## config.mk

```make
export PLATFORM = asap7
export DESIGN_NAME = register_file_arbiter
export DESIGN_NICKNAME = d
export VERILOG_FILES = /design/src/rtl/register_file_pkg.sv /design/src/rtl/rr_arbiter.sv /design/src/rtl/register_file_arbiter.sv
export SDC_FILE = /design/constraint.sdc
export NUM_CORES = 1
export LEC_CHECK = 0
export BUFFER_PORTS_ARGS = -buffer_cell BUFx2_ASAP7_75t_R
export CORE_ASPECT_RATIO = 1.75
export CORE_MARGIN = 1.2
export CORE_UTILIZATION = 51
export CORNER = TC
export DETAILED_ROUTE_END_ITERATION = 8
export HOLD_SLACK_MARGIN = 10.0
export PLACE_DENSITY = 0.82
export SETUP_SLACK_MARGIN = 20.0
export SLEW_MARGIN = 25
export SYNTH_ARGS = -nofsm -noshare
export SYNTH_HDL_FRONTEND = slang
export SYNTH_SLANG_ARGS = --single-unit
export TNS_END_PERCENT = 10
```

## constraint.sdc

```tcl
# times in ps, capacitances in fF
create_clock -name Clock -period 390 [get_ports Clock]
set_input_delay 39 -clock Clock [delete_from_list [all_inputs] [get_ports Clock]]
set_output_delay 39 -clock Clock [all_outputs]
set_load 2 [all_outputs]
```

## src/rtl/register_file_pkg.sv

```systemverilog
// Shared types and widths for the register-file port-A arbiter.
package register_file_pkg;

    localparam int RF_ADDR_W = 6;
    localparam int RF_DATA_W = 16;

    typedef struct packed {
        logic                 write;
        logic                 lock;
        logic [RF_ADDR_W-1:0] address;
        logic [RF_DATA_W-1:0] data;
    } rf_cmd_t;

    typedef enum logic [0:0] {
        ARB_UNLOCKED = 1'b0,
        ARB_LOCKED   = 1'b1
    } arb_state_e;

endpackage

```

## src/rtl/rr_arbiter.sv

```systemverilog
// Combinational round-robin picker: first requester at or above the pointer, wrapping.
module rr_arbiter #(
    parameter int N    = 2,
    parameter int IdxW = 1
) (
    input  logic [N-1:0]    req_i,
    input  logic [IdxW-1:0] ptr_i,
    output logic [N-1:0]    grant_o,
    output logic [IdxW-1:0] winner_o
);

    logic found_s;
    int   idx_s;

    // Scan from the pointer upward; the first asserted request wins.
    always_comb begin
        grant_o  = '0;
        winner_o = ptr_i;
        found_s  = 1'b0;
        idx_s    = 0;
        for (int off = 0; off < N; off++) begin
            idx_s = int'(ptr_i) + off;
            if (idx_s >= N) begin
                idx_s = idx_s - N;
            end else begin
                idx_s = idx_s;
            end
            if (!found_s && req_i[idx_s]) begin
                found_s         = 1'b1;
                grant_o[idx_s]  = 1'b1;
                winner_o        = IdxW'(idx_s);
            end else begin
                found_s = found_s;
            end
        end
    end

endmodule

```

## src/rtl/register_file_arbiter.sv

```systemverilog
// Round-robin owner of register-file port A with a one-stage access pipeline,
// read-data return and a lock for read-modify-write with an idle timeout.
module register_file_arbiter
    import register_file_pkg::*;
#(
    parameter int NumRequesters = 2,
    parameter int AddrWidth     = RF_ADDR_W,
    parameter int DataWidth     = RF_DATA_W,
    parameter int MaxLockIdle   = 15
) (
    input  logic                                    Clock,
    input  logic                                    Reset,
    input  logic [NumRequesters-1:0]                ReqValid,
    input  logic [NumRequesters-1:0]                ReqWrite,
    input  logic [NumRequesters-1:0]                ReqLock,
    input  logic [NumRequesters-1:0][AddrWidth-1:0] ReqAddress,
    input  logic [NumRequesters-1:0][DataWidth-1:0] ReqWriteData,
    output logic [NumRequesters-1:0]                ReqReady,
    output logic [NumRequesters-1:0]                RespValid,
    output logic [DataWidth-1:0]                    RespData,
    output logic                                    LockExpired,
    output logic [AddrWidth-1:0]                    AddressA,
    output logic [DataWidth-1:0]                    WriteData,
    output logic                                    WriteEnable,
    input  logic [DataWidth-1:0]                    ReadDataA
);

    localparam int IdxW  = (NumRequesters > 1) ? $clog2(NumRequesters) : 1;
    localparam int IdleW = $clog2(MaxLockIdle + 1);

    function automatic logic [IdxW-1:0] next_idx(input logic [IdxW-1:0] i);
        if (int'(i) == NumRequesters - 1) begin
            return '0;
        end else begin
            return i + 1'b1;
        end
    endfunction

    arb_state_e                 state_q, state_d;
    logic [IdxW-1:0]            owner_q, owner_d;
    logic [IdxW-1:0]            ptr_q, ptr_d;
    logic [IdleW-1:0]           idle_q, idle_d;
    logic                       expired_q, expired_d;
    logic                       stage_vld_q, stage_vld_d;
    logic                       stage_wr_q, stage_wr_d;
    logic [AddrWidth-1:0]       stage_addr_q, stage_addr_d;
    logic [DataWidth-1:0]       stage_data_q, stage_data_d;
    logic [IdxW-1:0]            stage_own_q, stage_own_d;
    logic [NumRequesters-1:0]   resp_vld_q, resp_vld_d;
    logic [DataWidth-1:0]       resp_data_q, resp_data_d;

    logic [NumRequesters-1:0]   arb_grant_s;
    logic [IdxW-1:0]            arb_winner_s;
    logic [NumRequesters-1:0]   ready_s;
    logic [IdxW-1:0]            sel_s;
    logic                       hs_s;
    rf_cmd_t                    cmd_s;

    rr_arbiter #(
        .N    (NumRequesters),
        .IdxW (IdxW)
    ) u_rr (
        .req_i    (ReqValid),
        .ptr_i    (ptr_q),
        .grant_o  (arb_grant_s),
        .winner_o (arb_winner_s)
    );

    // While locked only the owner can be granted; otherwise the round-robin pick.
    always_comb begin
        ready_s = '0;
        sel_s   = arb_winner_s;
        if (state_q == ARB_LOCKED) begin
            sel_s            = owner_q;
            ready_s[owner_q] = ReqValid[owner_q];
        end else begin
            ready_s = arb_grant_s;
        end
        hs_s          = |(ReqValid & ready_s);
        cmd_s.write   = ReqWrite[sel_s];
        cmd_s.lock    = ReqLock[sel_s];
        cmd_s.address = ReqAddress[sel_s];
        cmd_s.data    = ReqWriteData[sel_s];
    end

    // Lock FSM, round-robin pointer and idle timeout; an owner handshake beats the timeout.
    always_comb begin
        state_d   = state_q;
        owner_d   = owner_q;
        ptr_d     = ptr_q;
        idle_d    = idle_q;
        expired_d = 1'b0;
        case (state_q)
            ARB_UNLOCKED: begin
                if (hs_s) begin
                    ptr_d = next_idx(sel_s);
                    if (cmd_s.lock) begin
                        state_d = ARB_LOCKED;
                        owner_d = sel_s;
                        idle_d  = '0;
                    end else begin
                        state_d = ARB_UNLOCKED;
                    end
                end else begin
                    ptr_d = ptr_q;
                end
            end
            ARB_LOCKED: begin
                if (hs_s) begin
                    idle_d = '0;
                    if (!cmd_s.lock) begin
                        state_d = ARB_UNLOCKED;
                        ptr_d   = next_idx(owner_q);
                    end else begin
                        state_d = ARB_LOCKED;
                    end
                end else if (idle_q == IdleW'(MaxLockIdle - 1)) begin
                    state_d   = ARB_UNLOCKED;
                    ptr_d     = next_idx(owner_q);
                    idle_d    = '0;
                    expired_d = 1'b1;
                end else begin
                    idle_d = idle_q + 1'b1;
                end
            end
            default: begin
                state_d = ARB_UNLOCKED;
                idle_d  = '0;
            end
        endcase
    end

    // Access stage loads only on a handshake so port A holds its last values when idle.
    always_comb begin
        stage_vld_d  = hs_s;
        stage_wr_d   = stage_wr_q;
        stage_addr_d = stage_addr_q;
        stage_data_d = stage_data_q;
        stage_own_d  = stage_own_q;
        if (hs_s) begin
            stage_wr_d   = cmd_s.write;
            stage_addr_d = cmd_s.address;
            stage_data_d = cmd_s.data;
            stage_own_d  = sel_s;
        end else begin
            stage_wr_d = stage_wr_q;
        end
        resp_vld_d  = '0;
        resp_data_d = resp_data_q;
        if (stage_vld_q && !stage_wr_q) begin
            resp_vld_d[stage_own_q] = 1'b1;
            resp_data_d             = ReadDataA;
        end else begin
            resp_data_d = resp_data_q;
        end
    end

    // State registers.
    always_ff @(posedge Clock or posedge Reset) begin
        if (Reset) begin
            state_q      <= ARB_UNLOCKED;
            owner_q      <= '0;
            ptr_q        <= '0;
            idle_q       <= '0;
            expired_q    <= 1'b0;
            stage_vld_q  <= 1'b0;
            stage_wr_q   <= 1'b0;
            stage_addr_q <= '0;
            stage_data_q <= '0;
            stage_own_q  <= '0;
            resp_vld_q   <= '0;
            resp_data_q  <= '0;
        end else begin
            state_q      <= state_d;
            owner_q      <= owner_d;
            ptr_q        <= ptr_d;
            idle_q       <= idle_d;
            expired_q    <= expired_d;
            stage_vld_q  <= stage_vld_d;
            stage_wr_q   <= stage_wr_d;
            stage_addr_q <= stage_addr_d;
            stage_data_q <= stage_data_d;
            stage_own_q  <= stage_own_d;
            resp_vld_q   <= resp_vld_d;
            resp_data_q  <= resp_data_d;
        end
    end

    assign ReqReady    = ready_s;
    assign RespValid   = resp_vld_q;
    assign RespData    = resp_data_q;
    assign LockExpired = expired_q;
    assign AddressA    = stage_addr_q;
    assign WriteData   = stage_data_q;
    assign WriteEnable = stage_vld_q & stage_wr_q;

endmodule

```

==> summary.log, run 1 <==
qor: global_routing.grt_use_m3 19.9%
qor: timing.finClkSkew 4.09 ps
qor: logic_synthesis.synth_top_cell_by_area DFFASRHQNx1_ASAP7_75t_R
qor: clock_network.cts_tree built
qor: logic_synthesis.synth.avg_cell_area 0.133 um2
qor: global_routing.grt_pass1_wl 1460 um
qor: drt.drt_iter0_drc 39
qor: timing.maxSlewViolCount 0
qor: critical_path.worstSetupStartpointType flop
qor: critical_path.worst_path_dominant_cell_family compound AO/OA/AOI/OAI gates
qor: flow_run.timing.max_cap.violations 0
qor: clock_network.cts_max_path_buffers 2
qor: critical_path.crit_type reg2reg
qor: global_routing.grt_remaining_overflow 0
qor: power.p_per_area 16900 nW/um2
qor: drt.antenna_left 0
qor: critical_path.cp_peak_stage_delay 85 ps
qor: logic_synthesis.yosys.cell_count.top_type INVx1_ASAP7_75t_R
qor: critical_path.critPathBufInv 2
qor: critical_path.end_of_the_critical_path AddressA[5]$_DFFE_PP0P_
qor: logic_synthesis.yosysWarnings 1
qor: critical_path.worst_r2r_endpoint AddressA[5]$_DFFE_PP0P_
qor: floorplan.core 75.3 um2
qor: drt.number_of_detailed_route_iterations_in_the_first_pass 4
qor: global_routing.grt_use_m2 16.8%
qor: status.outcome completed
qor: logic_synthesis.netlist_instances 300
qor: timing.post-route-period-util 85.4%
qor: floorplan.die-area 128 um2
qor: critical_path.arrival 377 ps
qor: clock_network.cts_root_buffer BUFx4_ASAP7_75t_R
qor: final_layout.area_occupied_by_multi_input_gates 16.8 um2
qor: floorplan.die_x 9.09 um
qor: final_layout.ff_latch_area 19.3 um2
qor: power.leakage 36.6 nW
qor: timing.hold_violations 0
qor: logic_synthesis.postSynth.asyncResetShare 100%
qor: clock_network.clock_latency_late_sink 59 ps
qor: drt.vias_per_cell 5.73
qor: critical_path.regToRegStartpoint owner_q$_DFFE_PP0P_
qor: timing.setup_viol 0
qor: clock_network.tritoncts_num_sinks 51
qor: critical_path.critical-path-slowest-cell DFFASRHQNx1_ASAP7_75t_R
qor: drt.drt-wirelength-per-cell 1.64 um
qor: timing.max_freq 3.00 GHz
qor: critical_path.reg2reg_slack 57 ps
qor: timing.timing.final.crit_period 333 ps
qor: timing.measured_slew_at_the_worst_slew_check_pin 162 ps
qor: global_routing.via_count_of_the_first_global_routing_pass 3191
qor: timing.rsz_0062_raised_after_global_routing no
qor: logic_synthesis.synthesis.area 39.9 um2
qor: placement.finalWeightedCongestion 0.552
qor: logic_synthesis.synth_sequential_area_ratio 48.4%
qor: placement.buffers_on_ports 111
qor: drt.vias 3221
qor: timing.slew_headroom 49.5%
qor: final_layout.synthToLayoutAreaGrowth 36.7%
qor: logic_synthesis.post_synth_main_area_contributors DFFASRHQNx1_ASAP7_75t_R, OA21x2_ASAP7_75t_R, AO21x1_ASAP7_75t_R
qor: floorplan.io-pin-count 112
qor: critical_path.critical_path_required 434 ps
qor: power.report.power.total 0.920 mW
qor: clock_network.clk_pin_slew 30 ps
qor: global_routing.grt.busiest_layer M3
qor: final_layout.n_fill_cell 390
qor: placement.detailedPlacementHpwl 713 um
qor: final_layout.drive_gt1_share 46.7%
qor: floorplan.floorplan.rows 42
qor: logic_synthesis.synth_top_cell_area_share 48.4%
qor: global_routing.grt_max_degree 52
qor: drt.post-route-drc-count 0
qor: critical_path.timing.critical_path.fanout_max 20
qor: floorplan.die_y 14.1 um
qor: global_routing.globalRouteTotalUtil 9.02%
qor: power.peakVddDrop 4.80 mV
qor: worst_hold_path.timing.hold.worst.class in2reg
qor: clock_network.cts_inserted_buffers 5
qor: drt.finalWirelength 920 um
qor: logic_synthesis.post_synthesis_cell_type_count 25
qor: logic_synthesis.synth_top_flop_cell DFFASRHQNx1_ASAP7_75t_R
qor: logic_synthesis.ys_top_cells_by_count INVx1_ASAP7_75t_R, DFFASRHQNx1_ASAP7_75t_R, AO21x1_ASAP7_75t_R, OA21x2_ASAP7_75t_R, AND2x2_ASAP7_75t_R
qor: floorplan.initial_utilization 53.0%
qor: worst_hold_path.worstHoldStart ReadDataA[8]
qor: final_layout.final_net_count 545
qor: critical_path.worstSetupEndpointType flop
qor: clock_network.cts.repair_timing.setup_buffer_count 0
qor: logic_synthesis.synth_seq_cells 51
qor: critical_path.timing.critical_path.cells INVx1 > AO211x2 > OAI21x1 > BUFx3 > NAND2x1 > OA21x2
qor: timing.setup-tns-final 0 ps
qor: global_routing.grt_util_m4 3.35%
qor: clock_network.h_tree_depth 2
qor: critical_path.timing.reg2reg.worst_path_depth 6
qor: critical_path.startpoint owner_q$_DFFE_PP0P_
qor: final_layout.antenna_cells_inserted 0
qor: critical_path.crit_cells 6
-- area by class of cell --
cell class,instances,area share [%]
inverter,55,4.49
tap,84,4.49
timing repair buffer,136,19.0
clock buffer,6,1.31
multi-input combinational,177,30.8
sequential,51,35.4
clock inverter,2,0.321
tie,51,4.09
-- kinds of logic after synthesis --
logic type | Yosys count | synth area share [%]
compound gates | 99 | 24.7
fa+ha+maj | 1 | 0.329
buf+inv | 71 | 9.28
flops | 51 | 48.4
other cells | 1 | 0.110
simple gates | 77 | 17.2
-- flip-flops by register name, indices dropped and copies added (netlist names) --
name,flops
RespData,16
WriteData,16
AddressA,6
idle_q,4
RespValid,2
LockExpired,1
owner_q,1
ptr_q,1
stage_own_q,1
stage_vld_q,1
stage_wr_q,1
state_q,1
-- layout by cell type, fill, tap and decap left out, drive strengths merged, types with 3 or more instances in the layout --
cell type,n
AO21,46
TIEHI,51
AND3,5
DFFASRHQN,51
NAND2,26
NOR2,7
AND2,31
INV,57
OR3,4
OAI21,3
BUF,142
OA21,43
-- worst min path at each step --
| stage | end | slack (ps) | cells past startpoint |
|---|---|---|---|
| after floorplan | RespData[0]$_DFFE_PP0P_ | 50 | 1 |
| after global placement | RespData[15]$_DFFE_PP0P_ | 66 | 2 |
| after detailed placement | RespData[12]$_DFFE_PP0P_ | 66 | 2 |
| after CTS | RespData[15]$_DFFE_PP0P_ | 14 | 3 |
| after global routing | RespData[4]$_DFFE_PP0P_ | 12 | 3 |
| final | RespData[8]$_DFFE_PP0P_ | 15 | 3 |
-- per-stage QoR --
| stage | utilization [%] | setup slack [ps] | instance area [um2] | hold WS, ps | instances |
|---|---|---|---|---|---|
| finish | 72.4 | 57.0 | 54.5 | 14.8 | 562 |
| global route | 72.4 | 45.9 | 54.5 | 11.7 | 562 |
| CTS | 71.5 | 60.7 | 53.9 | 13.8 | 558 |
| detailed placement | 68.8 | 63.8 | 51.8 | 66.4 | 534 |
| global placement | 68.8 | 72.6 | 51.8 | 66.3 | 534 |
| floorplan | - | 108 | 42.1 | 49.7 | 350 |
-- tightest hold or removal path: stages --
cell,delay [ps]
BUFx2_ASAP7_75t_R,15
BUFx2_ASAP7_75t_R,17
OA21x2_ASAP7_75t_R,22
-- timing repair --
item | 4_1_cts | 5_1_grt
resized for setup | 0 | 0
hold buffers | 16 | 2
endpoints found under the hold margin | 16 | 8
-- per-layer routing --
metal	vias to the layer above	routed length (um)
M2	1659	271
M7	-	0
M4	73	98
M6	0	0
M3	234	485
M5	0	64
M1	1255	-
-- power by group --
group | internal (mW) | leakage, nW | switching, mW | total (mW)
logic | 0.265 | 26.4 | 0.258 | 0.523
registers | 0.261 | 9.13 | 0.0486 | 0.310
clock network | 0.0368 | 1.11 | 0.0499 | 0.0867
No activity file was read; power rests on OpenSTA's default activity.
==> run 2, diff against run 1 <==
ABC_AREA = 1   (was unset)
PLACE_DENSITY = unset   (was 0.82)
PLACE_DENSITY_LB_ADDON = 0.08   (was unset)
SKIP_LAST_GASP = 1   (was unset)
==> run 2 against run 1 <==
Against the previous run: first-iteration DRC count up 31%; clock skew down 0.33 ps; cell count up 4.8%; power down 0.93%; worst hold slack worse by 2.3 ps; wire length up 4.7%; sequential power about the same; via count up 7.8%; clock power down 15%; final area up 6.3%; die area up 1.7%; sequential share of layout area down 2.1 points; critical path type unchanged.
==> summary.log, run 2 <==
qor: status.outcome completed
qor: floorplan.die-area 130 um2
qor: placement.finalWeightedCongestion 0.548
qor: critical_path.crit_type reg2reg
qor: drt.vias 3471
qor: logic_synthesis.yosysWarnings 1
qor: clock_network.clk_pin_slew 27 ps
qor: power.peakVddDrop 5.71 mV
qor: final_layout.layout.cells.most_common BUFx2_ASAP7_75t_R
qor: timing.post-route-period-util 93.1%
qor: global_routing.globalRouteTotalUtil 9.11%
qor: clock_network.cts.repair_timing.setup_buffer_count 0
qor: drt.number_of_detailed_route_iterations_in_the_first_pass 4
qor: final_layout.final_net_count 571
qor: logic_synthesis.synth.avg_cell_area 0.145 um2
qor: logic_synthesis.synth_sequential_area_ratio 47.4%
qor: logic_synthesis.post_synth_main_area_contributors DFFASRHQNx1_ASAP7_75t_R, OAI21x1_ASAP7_75t_R, AOI21x1_ASAP7_75t_R
qor: critical_path.arrival 402 ps
qor: drt.antenna_left 0
qor: logic_synthesis.netlist_instances 281
qor: drt.drt-wirelength-per-cell 1.63 um
qor: logic_synthesis.synth_top_cell_by_area DFFASRHQNx1_ASAP7_75t_R
qor: floorplan.io-pin-count 112
qor: power.leakage 36.6 nW
qor: clock_network.h_tree_depth 2
qor: final_layout.synthToLayoutAreaGrowth 42.1%
qor: critical_path.worst_r2r_endpoint AddressA[3]$_DFFE_PP0P_
qor: critical_path.worst_path_dominant_cell_family buffers and inverters
qor: worst_hold_path.timing.hold.worst.class in2reg
qor: final_layout.antenna_cells_inserted 0
qor: critical_path.timing.critical_path.cells BUFx3 > OAI21x1 > AOI21x1 > INVx2 > NAND2x2 > INVx5 > AOI21x1 > AOI22x1
qor: timing.layout_setup_ws 27.1 ps
qor: clock_network.clock_latency_late_sink 58 ps
qor: flow_run.timing.max_cap.violations 0
qor: timing.finClkSkew 3.76 ps
qor: timing.max_freq 2.76 GHz
qor: placement.buffers_on_ports 111
qor: timing.measured_slew_at_the_worst_slew_check_pin 218 ps
qor: logic_synthesis.post_synthesis_cell_type_count 21
qor: drt.post-route-drc-count 0
qor: critical_path.critical-path-slowest-cell DFFASRHQNx1_ASAP7_75t_R
qor: logic_synthesis.postSynth.asyncResetShare 100%
qor: timing.maxSlewViolCount 0
qor: floorplan.die_x 9.16 um
qor: placement.detailedPlacementHpwl 670 um
qor: critical_path.worstSetupStartpointType flop
qor: timing.hold_violations 0
qor: critical_path.worstSetupEndpointType flop
qor: clock_network.cts_inserted_buffers 5
qor: final_layout.final_core_utilization 74.5%
qor: critical_path.critical_path_required 429 ps
qor: floorplan.floorplan.rows 43
qor: timing.fin_worst_hold_slack 12.5 ps
qor: floorplan.die_y 14.2 um
qor: final_layout.final_area 58.0 um2
qor: global_routing.via_count_of_the_first_global_routing_pass 3318
qor: drt.finalWirelength 963 um
qor: critical_path.timing.reg2reg.worst_path_depth 8
qor: critical_path.crit_cells 8
qor: global_routing.grt_remaining_overflow 0
qor: critical_path.critPathBufInv 3
qor: critical_path.cp_peak_stage_delay 96 ps
qor: timing.setup-tns-final 0 ps
qor: critical_path.end_of_the_critical_path AddressA[3]$_DFFE_PP0P_
qor: critical_path.regToRegStartpoint state_q$_DFF_PP0_
qor: clock_network.cts_max_path_buffers 2
qor: critical_path.startpoint state_q$_DFF_PP0_
qor: logic_synthesis.ys_top_cells_by_count INVx1_ASAP7_75t_R, DFFASRHQNx1_ASAP7_75t_R, OAI21x1_ASAP7_75t_R, AOI21x1_ASAP7_75t_R, AOI22x1_ASAP7_75t_R
qor: critical_path.cp_common_cell AOI21x1_ASAP7_75t_R
qor: floorplan.initial_utilization 52.5%
qor: timing.setup_viol 0
qor: placement.dp_slack 32.8 ps
qor: global_routing.grt_max_degree 52
qor: drt.vias_per_cell 5.89
qor: clock_network.tritoncts_num_sinks 51
qor: placement.place_area 52.5 um2
qor: floorplan.core 77.7 um2
qor: timing.timing.final.crit_period 363 ps
qor: timing.slew_headroom 31.8%
qor: clock_network.cts_tree built
qor: logic_synthesis.yosys.cell_count.top_type INVx1_ASAP7_75t_R
qor: logic_synthesis.synth_top_flop_cell DFFASRHQNx1_ASAP7_75t_R
qor: power.p_per_area 15700 nW/um2
qor: final_layout.area_occupied_by_multi_input_gates 17.4 um2
qor: final_layout.ff_latch_area 19.3 um2
qor: critical_path.timing.critical_path.fanout_max 46
qor: global_routing.grt_pass1_wl 1550 um
qor: clock_network.cts_root_buffer BUFx4_ASAP7_75t_R
qor: final_layout.commonest_cells_after_routing_fill_and_taps_aside BUFx2_ASAP7_75t_R, INVx1_ASAP7_75t_R, DFFASRHQNx1_ASAP7_75t_R, TIEHIx1_ASAP7_75t_R, OAI21x1_ASAP7_75t_R
qor: final_layout.drive_gt1_share 39.4%
qor: timing.rsz_0062_raised_after_global_routing no
qor: logic_synthesis.synthesis.area 40.8 um2
qor: final_layout.n_fill_cell 415
qor: critical_path.reg2reg_slack 27 ps
qor: drt.drt_iter0_drc 51
qor: logic_synthesis.synth_top_cell_area_share 47.4%
qor: logic_synthesis.synth_seq_cells 51
run 2: worst min-delay path, cell delays in order:
cell	delay, ps
BUFx2_ASAP7_75t_R	15
BUFx2_ASAP7_75t_R	18
OAI21x1_ASAP7_75t_R	7
AOI22x1_ASAP7_75t_R	8
run 2: worst min path at each step:
stage	start	end	slack, ps	cells past startpoint
detailed placement	WriteData[12]$_DFFE_PP0P_	WriteData[12]$_DFFE_PP0P_	58	1
finish	ReqWriteData[28]	WriteData[12]$_DFFE_PP0P_	13	4
floorplan	ReqAddress[6]	AddressA[0]$_DFFE_PP0P_	41	2
CTS	ReadDataA[15]	RespData[15]$_DFFE_PP0P_	10	3
global route	ReadDataA[5]	RespData[5]$_DFFE_PP0P_	10	3
global placement	WriteData[4]$_DFFE_PP0P_	WriteData[4]$_DFFE_PP0P_	58	1
run 2: per-stage QoR:
step           total power [mW]  std cells
4_1_cts                   0.912        583
2_1_floorplan             0.720        331
6_report                  0.911        589
3_5_place_dp              0.830        517
5_1_grt                   0.948        589
3_3_place_gp              0.825        517
run 2: area by class of cell:
type / instances / area share (%)
flip-flops and latches: 51 / 33.4
multi-input cells: 156 / 29.9
repair buffers: 181 / 22.9
inverters: 57 / 4.50
well taps: 86 / 4.33
tie cells: 51 / 3.85
clock buffers: 6 / 1.01
clock inverters: 1 / 0.126
run 2: timing repair:
action | CTS | global route
hold buffers | 59 | 6
endpoints found under the hold margin | 28 | 6
endpoints found under the setup margin | 0 | 19
gates resized for setup | 0 | 1
run 2: kinds of logic after synthesis:
family	count (synthesis)	share of synthesized area, %
other cells	1	0.107
flops	51	47.4
xor+xnor	2	0.787
simple gates	45	10.3
compound gates	109	31.5
buf+inv	73	9.94
run 2: report_power, final:
part           internal, mW  total [mW]  switching (mW)  leakage, nW
clock                0.0270      0.0739          0.0469        0.742
combinational         0.204       0.530           0.326         27.0
sequential            0.257       0.307          0.0493         8.89
run 2: routing by layer:
metal / routed length [um] / GRT usage, %
M3: 491 / 19.5
M6: 0 / 0
M5: 70 / 4.22
M2: 324 / 18.3
M4: 76 / 2.48
M7: 0 / 0
==> run 3, diff against run 2 <==
==> constraint.sdc (replaced) <==
# times in ps, capacitances in fF
create_clock -name Clock -period 390 [get_ports Clock]
set_input_delay 19.5 -clock Clock [delete_from_list [all_inputs] [get_ports Clock]]
set_output_delay 19.5 -clock Clock [all_outputs]
set_load 2 [all_outputs]
==> run 3 against run 2 <==
Against the previous run: fmax fell by 1.1%; worst setup slack got worse by 4.0 ps; clock-buffer cell count did not move; critical path type unchanged.
==> summary.log, run 3 (synthesis results as in run 2) <==
qor: status.outcome completed
qor: timing.measured_slew_at_the_worst_slew_check_pin 226 ps
qor: timing.finClkSkew 4.15 ps
qor: floorplan.die_y 14.2 um
qor: drt.drt_iter0_drc 98
qor: timing.setup_viol 0
qor: drt.finalWirelength 1100 um
qor: critical_path.worstSetupStartpointType flop
qor: timing.rsz_0062_raised_after_global_routing no
qor: final_layout.drive_gt1_share 48.0%
qor: drt.drt-wirelength-per-cell 1.63 um
qor: critical_path.timing.reg2reg.worst_path_depth 8
qor: drt.m3_wirelength 594 um
qor: critical_path.timing.critical_path.fanout_max 46
qor: timing.max_freq 2.73 GHz
qor: placement.place_area 52.5 um2
qor: clock_network.cts_root_buffer BUFx4_ASAP7_75t_R
qor: timing.slew_headroom 29.3%
qor: power.leakage 42.8 nW
qor: drt.post-route-drc-count 0
qor: critical_path.cp_common_cell AOI21x1_ASAP7_75t_R
qor: final_layout.layout.cells.most_common BUFx2_ASAP7_75t_R
qor: final_layout.final_core_utilization 82.4%
qor: global_routing.grt_max_degree 52
qor: floorplan.core 77.7 um2
qor: global_routing.grt_remaining_overflow 0
qor: final_layout.final_area 64.1 um2
qor: clock_network.cts_tree built
qor: clock_network.h_tree_depth 2
qor: floorplan.die-area 130 um2
qor: power.peakVddDrop 5.52 mV
qor: global_routing.grt.busiest_layer M3
qor: drt.vias 3880
qor: placement.buffers_on_ports 111
qor: final_layout.synthToLayoutAreaGrowth 57.1%
qor: global_routing.grt_use_m3 20.9%
qor: critical_path.startpoint state_q$_DFF_PP0_
qor: final_layout.commonest_cells_after_routing_fill_and_taps_aside BUFx2_ASAP7_75t_R, INVx1_ASAP7_75t_R, DFFASRHQNx1_ASAP7_75t_R, TIEHIx1_ASAP7_75t_R, OAI21x1_ASAP7_75t_R
qor: flow_run.timing.max_cap.violations 0
qor: clock_network.cts.repair_timing.setup_buffer_count 0
qor: floorplan.floorplan.rows 43
qor: global_routing.globalRouteTotalUtil 9.53%
qor: placement.detailedPlacementHpwl 670 um
qor: floorplan.io-pin-count 112
qor: critical_path.crit_type reg2reg
qor: floorplan.die_x 9.16 um
qor: critical_path.arrival 405 ps
qor: critical_path.worstSetupEndpointType flop
qor: global_routing.via_count_of_the_first_global_routing_pass 3545
qor: critical_path.critical-path-slowest-cell DFFASRHQNx1_ASAP7_75t_R
qor: timing.post-route-period-util 94.1%
qor: critical_path.regToRegStartpoint state_q$_DFF_PP0_
qor: timing.hold_violations 0
qor: timing.maxSlewViolCount 0
qor: clock_network.clock_latency_late_sink 58 ps
qor: critical_path.reg2reg_slack 23 ps
qor: critical_path.timing.critical_path.cells BUFx3 > OAI21x1 > AOI21x1 > INVx2 > NAND2x2 > INVx5 > AOI21x1 > AOI22x1
qor: final_layout.instances_no_fill 673
qor: clock_network.cts_inserted_buffers 5
qor: placement.finalWeightedCongestion 0.548
qor: final_layout.antenna_cells_inserted 0
qor: critical_path.cp_peak_stage_delay 96 ps
qor: drt.antenna_left 0
qor: clock_network.clk_pin_slew 28 ps
qor: floorplan.initial_utilization 52.5%
qor: timing.timing.final.crit_period 367 ps
qor: placement.placed_cells 517
qor: drt.number_of_detailed_route_iterations_in_the_first_pass 4
qor: critical_path.worst_r2r_endpoint WriteData[13]$_DFFE_PP0P_
qor: clock_network.cts_max_path_buffers 2
qor: power.p_per_area 14900 nW/um2
qor: timing.setup-tns-final 0 ps
qor: drt.vias_per_cell 5.77
qor: global_routing.grt_use_m2 19.2%
qor: global_routing.grt_pass1_wl 1630 um
qor: critical_path.critical_path_required 428 ps
qor: final_layout.final_net_count 655
qor: clock_network.tritoncts_num_sinks 51
qor: worst_hold_path.timing.hold.worst.class in2async
qor: drt.wirelength_m2 344 um
qor: global_routing.grt_util_m4 2.42%
qor: drt.routed-wl-m4 95 um
## run 3: changes by cell type in the layout (fill, tap and decap cells not counted)
cell | previous run | this run
BUFx2_ASAP7_75t_R | 177 | 261
## run 3: final cells by class
class	instances	area (um2)
Timing Repair Buffer	265	19.4
Sequential cell	51	19.3
Multi-Input combinational cell	156	17.4
Fill cell	327	13.7
Inverter	57	2.61
Tap cell	86	2.51
Tie cell	51	2.23
Clock buffer	6	0.583
Clock inverter	1	0.0729
## run 3: timing repair
item,CTS,global route
resized for setup,0,1
hold buffers,106,43
setup endpoints to repair,0,20
endpoints found under the hold margin,42,22
## run 3: worst max-delay path by stage
| stage | end | slack, ps |
|---|---|---|
| finish | WriteData[13]$_DFFE_PP0P_ | 23 |
| floorplan | AddressA[2]$_DFFE_PP0P_ | 89 |
| CTS | WriteData[14]$_DFFE_PP0P_ | 30 |
| global route | WriteData[13]$_DFFE_PP0P_ | 20 |
| detailed placement | WriteData[11]$_DFFE_PP0P_ | 33 |
| global placement | AddressA[0]$_DFFE_PP0P_ | 36 |
## run 3: critical path: cells and delay by family (launching register included)
kind / cells / cell delay [ps]
buffers and inverters: 3 / 105
and+or+nand+nor: 1 / 22
AOI/OAI and AO/OA: 4 / 88
DFF: 1 / 96
## run 3: metal layers
metal	part of all wire [%]	vias to the layer above
M2	31	2035
M3	54	299
M7	0	-
M1	-	1479
M6	0	0
M5	5.5	0
M4	8.7	67
## run 3: where the power goes
part | internal [mW] | switching, mW
logic | 0.232 | 0.342
clock network | 0.0271 | 0.0473
registers | 0.257 | 0.0514
total | 0.517 | 0.441
## run 3: per-stage QoR
step	total power [mW]	setup slack [ps]	hold WS, ps
global placement	0.825	35.8	40.5
finish	0.958	23.1	7.98
floorplan	0.720	88.6	21.6
CTS	0.941	29.5	-21.2
global route	0.993	20.2	10.3
detailed placement	0.830	32.8	40.8
